--- src/rtl/frame_scan_rd.sv ---
// frame_scan_rd: raster-order 7x7 window reader with credit-limited requests and an output window FIFO.
// Every issued tag is queued until its fixed-latency memory return, then stored alongside the pixel data.
module frame_scan_rd #(
   parameter int ROWS       = 128,
   parameter int COLS       = 128,
   parameter int MEM_LAT    = 2,
   parameter int FIFO_DEPTH = 4
) (
   input  logic         clk,
   input  logic         rst,
   input  logic         start,
   output logic         busy,
   output logic         done,
   output logic         clk_en_r,
   output logic [6:0]   row_r,
   output logic [6:0]   col_r,
   output logic         addr_r_valid,
   input  logic [489:0] pixel_r,
   input  logic         pixel_r_valid,
   output logic [489:0] win_data,
   output logic [6:0]   win_row,
   output logic [6:0]   win_col,
   output logic         win_last,
   output logic         win_valid,
   input  logic         win_ready,
   output logic         err_unexp
);
   localparam int PW = $clog2(FIFO_DEPTH);
   localparam int CW = PW + 1;
   localparam logic [1:0] IDLE = 2'd0, SCAN = 2'd1, DRAIN = 2'd2, DONE = 2'd3;
   localparam logic [13:0] LAST_TAG = {7'(ROWS - 1), 7'(COLS - 1)};
   logic [1:0]      state;
   logic [CW-1:0]   fcnt, infl, widx;
   logic [PW-1:0]   wp, rp;
   logic [489:0]    fdata [FIFO_DEPTH];
   logic [13:0]     ftag [FIFO_DEPTH];
   logic [FIFO_DEPTH-1:0] flast;
   logic [13:0]     tq [MEM_LAT];
   logic            go, issue, ret, unexp, pop, fin, last_rc;
   assign go           = start && state == IDLE;
   // credits: every slot already reserved by the FIFO or by an in-flight read blocks a new request
   assign issue        = state == SCAN && ({1'b0, fcnt} + {1'b0, infl}) < (CW + 1)'(FIFO_DEPTH);
   assign addr_r_valid = issue;
   assign ret          = pixel_r_valid && infl != '0;
   assign unexp        = pixel_r_valid && infl == '0;
   assign win_valid    = fcnt != '0;
   assign pop          = win_valid && win_ready;
   assign widx         = infl - CW'(ret);
   assign last_rc      = row_r == 7'(ROWS - 1) && col_r == 7'(COLS - 1);
   // look ahead on the final pop so done follows the last accept by one cycle
   assign fin          = infl == '0 && (fcnt == '0 || (fcnt == CW'(1) && pop));
   assign busy         = state != IDLE;
   assign clk_en_r     = busy;
   assign done         = state == DONE;
   assign win_data     = win_valid ? fdata[rp] : '0;
   assign win_row      = win_valid ? ftag[rp][13:7] : '0;
   assign win_col      = win_valid ? ftag[rp][6:0] : '0;
   assign win_last     = win_valid && flast[rp];
   always_ff @(posedge clk) begin
      if (rst) begin
         state     <= IDLE;
         fcnt      <= '0;
         infl      <= '0;
         wp        <= '0;
         rp        <= '0;
         row_r     <= '0;
         col_r     <= '0;
         err_unexp <= 1'b0;
      end else begin
         state     <= state == IDLE ? (start ? SCAN : IDLE) :
                      state == SCAN ? (issue && last_rc ? DRAIN : SCAN) :
                      state == DRAIN ? (fin ? DONE : DRAIN) : IDLE;
         infl      <= infl + CW'(issue) - CW'(ret);
         fcnt      <= fcnt + CW'(ret) - CW'(pop);
         wp        <= wp + PW'(ret);
         rp        <= rp + PW'(pop);
         err_unexp <= (err_unexp && !go) || unexp;
         if (go) begin
            row_r <= '0;
            col_r <= '0;
         end else if (issue) begin
            col_r <= col_r == 7'(COLS - 1) ? 7'd0 : col_r + 7'd1;
            row_r <= col_r != 7'(COLS - 1) ? row_r : row_r == 7'(ROWS - 1) ? 7'd0 : row_r + 7'd1;
         end
      end
   end
   always_ff @(posedge clk) begin
      if (ret) begin
         fdata[wp] <= pixel_r;
         ftag[wp]  <= tq[0];
         flast[wp] <= tq[0] == LAST_TAG;
      end
      for (int i = 0; i < MEM_LAT; i++)
         tq[i] <= issue && widx == CW'(i) ? {row_r, col_r} : ret ? tq[(i + 1) % MEM_LAT] : tq[i];
   end
endmodule
--- config.mk ---
export PLATFORM = ihp-sg13g2
export DESIGN_NAME = frame_scan_rd
export DESIGN_NICKNAME = d
export VERILOG_FILES = /design/src/rtl/frame_scan_rd.sv
export SDC_FILE = /design/constraint.sdc
export NUM_CORES = 2
export LEC_CHECK = 0
export ABC_AREA = 1
export BUFFER_PORTS_ARGS = -buffer_cell sg13g2_buf_2
export CAP_MARGIN = 40
export CORE_MARGIN = 24
export CORE_UTILIZATION = 53
export CTS_BUF_LIST = sg13g2_buf_16
export CTS_CLUSTER_DIAMETER = 150
export CTS_CLUSTER_SIZE = 6
export DETAILED_ROUTE_END_ITERATION = 7
export PLACE_DENSITY = 0.78
export SLEW_MARGIN = 30
export SYNTH_ARGS = -nofsm -noshare
export SYNTH_HDL_FRONTEND = slang
export SYNTH_SLANG_ARGS = --single-unit
--- constraint.sdc ---
create_clock -name clk -period 1.1 [get_ports clk]
set_input_delay 0 -clock clk [delete_from_list [all_inputs] [get_ports clk]]
set_output_delay 0 -clock clk [all_outputs]
set_load 0.02 [all_outputs]
# == After elaboration in Yosys (flattened, before gate mapping) ==
# Memory sizes are Yosys's and may differ from the RTL's. A register that Yosys moved wholly into a read port is not among the register bits.
# Cells that the tools add are included.
# word_totals
reg_bits,31
latch_bits,0
mem_bits_rw,2044
romBits,0
input_bits,495
output_inout_bits,525
wordCells,86
memories,3
# classes
addsub,10
n_mul,0
n_div,0
magnitude_cmp,4
n_eq_ne,9
shifts,0
muxes,24
bitwise_logic,1
reduce_logical,26
# mem_list
memory,words,width,read_ports,rd_ports_with_merged_regs,wr,line,rtl
fdata,4,490,1,1,1,35,logic [489:0] fdata [FIFO_DEPTH];
ftag,4,14,1,1,1,36,logic [13:0] ftag [FIFO_DEPTH];
tq,2,14,2,0,2,38,logic [13:0] tq [MEM_LAT];
# ops
op,count
2-to-1 mux 490 bit,1
2-to-1 mux 14 bit,4
2-to-1 mux 7 bit,4
"adder 7 x 1 -> 7 bit, second input constant",2
"== test 14 bit, second input constant",1
"== test 7 bit, second input constant",2
logical AND 1 bit,14
2-to-1 mux 2 bit,6
zero test 3 bit,3
subtractor 3 x 1 -> 3 bit,3
"inequality test 7 bit, second input constant",1
adder 3 x 1 -> 3 bit,2
"== test 3 x 1 -> 1 bit, second input constant",2
"less-than comparator 2 x 3 -> 1 bit, second input constant",2
2-to-1 mux 1 bit,6
nonzero test 3 bit,2
adder 2 x 1 -> 2 bit,2
adder 3 x 3 -> 4 bit,1
bitwise mux 4 bit,1
"== test 2 bit, second input constant",2
"less-than comparator 4 x 3 -> 1 bit, second input constant",1
binary-select mux 1 bit (select 2 bit),1
demux 1 bit (select 2 bit),1
"== test 2 x 1 -> 1 bit, second input constant",1
other kinds (8),9

# == Depth between registers and ports, before layout ==
# logic_depth
ltp_word,9
ltp_mapped,15
depth_no_buf,10

# == Worst setup path before layout ==
# No wires, ideal clock.
# synth_path
kind,reg2reg
from,reg infl[0]
to,mem tq[1][8] (netlist: tq[0][22])
setup_time_ns,0.125
arrival_ns,1.068
required_time_ns,0.975
slack_ns,-0.093
path_stages_with_launch,14
path_buffers,5
synth_period_minus_slack_ns,1.193
path_cell_list,dfrbpq_1 -> buf_8 -> inv_1 -> nand2_2 -> nand2_2 -> buf_8 -> nor2_2 -> xnor2_1 -> buf_8 -> nand2_2 -> buf_8 -> buf_16 -> nand2_2 -> nand3_1
# synth_rtl
item,line,rtl
from (decl),33,"logic [CW-1:0] fcnt, infl, widx;"
from (signal assigned),73,infl <= infl + CW'(issue) - CW'(ret);
to (decl),38,

==> metrics.txt <==
Skew-Pair Late Insertion Delay=between 0.4 and 0.5 ns; crit path DAT=1.74 ns; Mean Syn Cell Area=about 16 sq um; wire length of the first global-routing pass=763000 um; Overflow after GRT=0; RSZ-0062 raised after global routing=yes; #FFs+latches synth=2075; status=finished with violations; Post-Syn Instances=11398; max-fanout violation count=1; starting density of the core=between 50% and 60%; Ports=1020; Crit Path Class=reg -> out; fin cells=16712; drt first pass iters=5; Die H=634 um; Worst-path clk slew=approximately 0.02 ns; count leader, synth=o21ai_1; register area share after synthesis=55.9%; power per cell area=1330 mW/mm^2; critical path capture point type=output pin; post-route antenna net violation count=0; hpwl dp=331000 um; final setup skew=0.0224 ns; Hold Path Depth=4; via count=105936; synth top area cells=dfrbpq_1, o21ai_1, nand2_1; GRT Total Usage=approximately 16%; core area=0.341 sq mm; CP startpoint kind=flip-flop; final hold violations=0; worst hold path class=in -> reg; top cell type by total area after synthesis=dfrbpq_1; LEAKAGE=7.88 uW; worst-margin pin slew=roughly 0.35 ns; minimum clock period=~1.7 ns; DIE WIDTH=634 um; mapped cell area=0.182 sq mm; final worst slack=-0.642 ns; WL final=approximately 570000 um; area share of the largest cell type after synthesis=55.9%; Hold WS=between 0.15 and 0.2 ns; failing checks=fanout limit, setup timing; Clock Sinks=2075; area delta synth->final=42.4%; GPL Wtd Cong=0.589; number of global-route vias before repair=97971; final instance area=0.259 sq mm; required time of the critical path=1.10 ns; Most used DFF post-synth=dfrbpq_1; Residual DRC=0; initial drt markers=between 10000 and 15000; mean number of vias per cell=6.34; clock root buffer=buf_16; largest net degree at the start of global routing=17; Max-Cap Viols=0; Placement Cell Area=0.219 sq mm; R2R depth=13; Unique masters post-synth=30; Post-Place Setup Slack=-0.662 ns; H-tree depth=6; slew margin rel.=between 80% and 90%; Core Rows=154; final-stage net count=roughly 17000; IO buf count=slightly above 1000; post-DR wirelength/cell=between 30 and 40 um; Tcrit/Tclk final=158%; worst vdd ir=about 0.045 V; Clock Path Buffers=4; Die Area=0.402 sq mm; Inst Count DP=15495; synth warn=1; antenna violations before repair=1; Achievable Freq=574 MHz; TritonCTS clock tree=built; cts bufs inserted=427; Slew Limit Fails=0; CP Max Fanout=8; synth cell count leaders=o21ai_1, nand2_1, dfrbpq_1; layout cell share with drive strength beyond 1=18.7%; setup violators final=2552; Tap Cells=0
## report_power, final
group	internal [uW]	total (uW)	switching [uW]
clock	61400	89600	28300
combinational	46000	106000	59500
sequential	139000	149000	10300
total	246000	344000	98100
## critical path, stage by stage, from the launching register on
cell      delay [ns]
dfrbpq_2        0.20
inv_4           0.05
buf_16          0.10
buf_16          0.09
buf_16          0.09
buf_2           0.13
a21oi_1         0.12
o21ai_1         0.10
a21oi_1         0.20
buf_2           0.19
## through the flow
step	setup TNS, ns	utilization (%)	total power [uW]
4_1_cts	-766.16	74.6	327000
2_1_floorplan	-52.31	-	195000
3_5_place_dp	-466.48	64.3	232000
3_3_place_gp	-335.91	64.3	230000
5_1_grt	-1029.30	75.9	354000
6_report	-595.42	75.9	344000
## cell families (layout without fill, tap and decap cells)
logic type,Yosys count,in the layout,synth area share [%]
AND/OR/NAND/NOR,3768,3768,16.7
AO/OA/AOI/OAI,3573,3573,17.8
XOR/XNOR,10,10,0.0798
flip-flops,2075,2075,55.9
buffers and inverters,1971,5210,9.44
other,1,2076,0.00399
## metal layers
layer   GRT usage (%)  vias to the layer above  wire (um)
Metal2           39.6                    49632     270000
Metal3           22.8                     8491     216000
Metal1              -                    47494          -
Metal5          0.145                        -       3140
Metal4           3.36                      319      82000
## flip-flops by register name, summed over array words and instances (netlist names)
name / count
state: 2
fdata: 1960
infl: 3
row_r: 7
rp: 2
ftag: 56
tq: 28
err_unexp: 1
flast: 4
wp: 2
fcnt: 3
col_r: 7
## cell type report
class	instances	area (sq um)
diodes	1	5.44
fillers	11979	82100
clock buffers	465	21100
flip-flops and latches	2075	102000
repair buffers	3701	50700
inverters	1043	5710
multi-input cells	7351	64600
clock inverters	1	5.44
tie cells	2075	15100
## path summary, 6_finish.rpt
check	from	to	slack [ns]
setup / recovery	rp[0]	win_data[211]	-0.64
hold / removal	pixel_r[421]	fdata[1][421]	0.18
setup reg to reg	infl[2]	fdata[2][70]	-0.63
hold reg to reg	fdata[1][378]	fdata[1][378]	0.28
## layout by cell type, fill, tap and decap left out
cell type and instances:
a21o_1 1, a21oi_1 792, a21oi_2 250, and3_1 2, antennanp 1, buf_1 688
buf_16 568, buf_2 1291, buf_4 404, buf_8 492, dfrbpq_1 2072, dfrbpq_2 3
dlygate4sd3_1 723, inv_1 1035, inv_2 5, inv_4 4, nand2_1 2010, nand2_2 99
nand2b_1 1012, nand2b_2 1, nand3_1 554, nand4_1 4, nor2_1 33, nor2_2 9
nor2b_1 18, nor2b_2 1, nor3_1 22, nor4_1 1, nor4_2 1, o21ai_1 2530
or2_1 1, tiehi 2075, xnor2_1 7, xor2_1 3
## repair_timing
item	CTS	global route
resized for setup	344	421
setup buffers	10	22
endpoints found under the hold margin	1990	65
setup endpoints to repair	2581	2590
pin swaps	100	125
hold buffers	685	38
(Power assumes the default switching activity.)
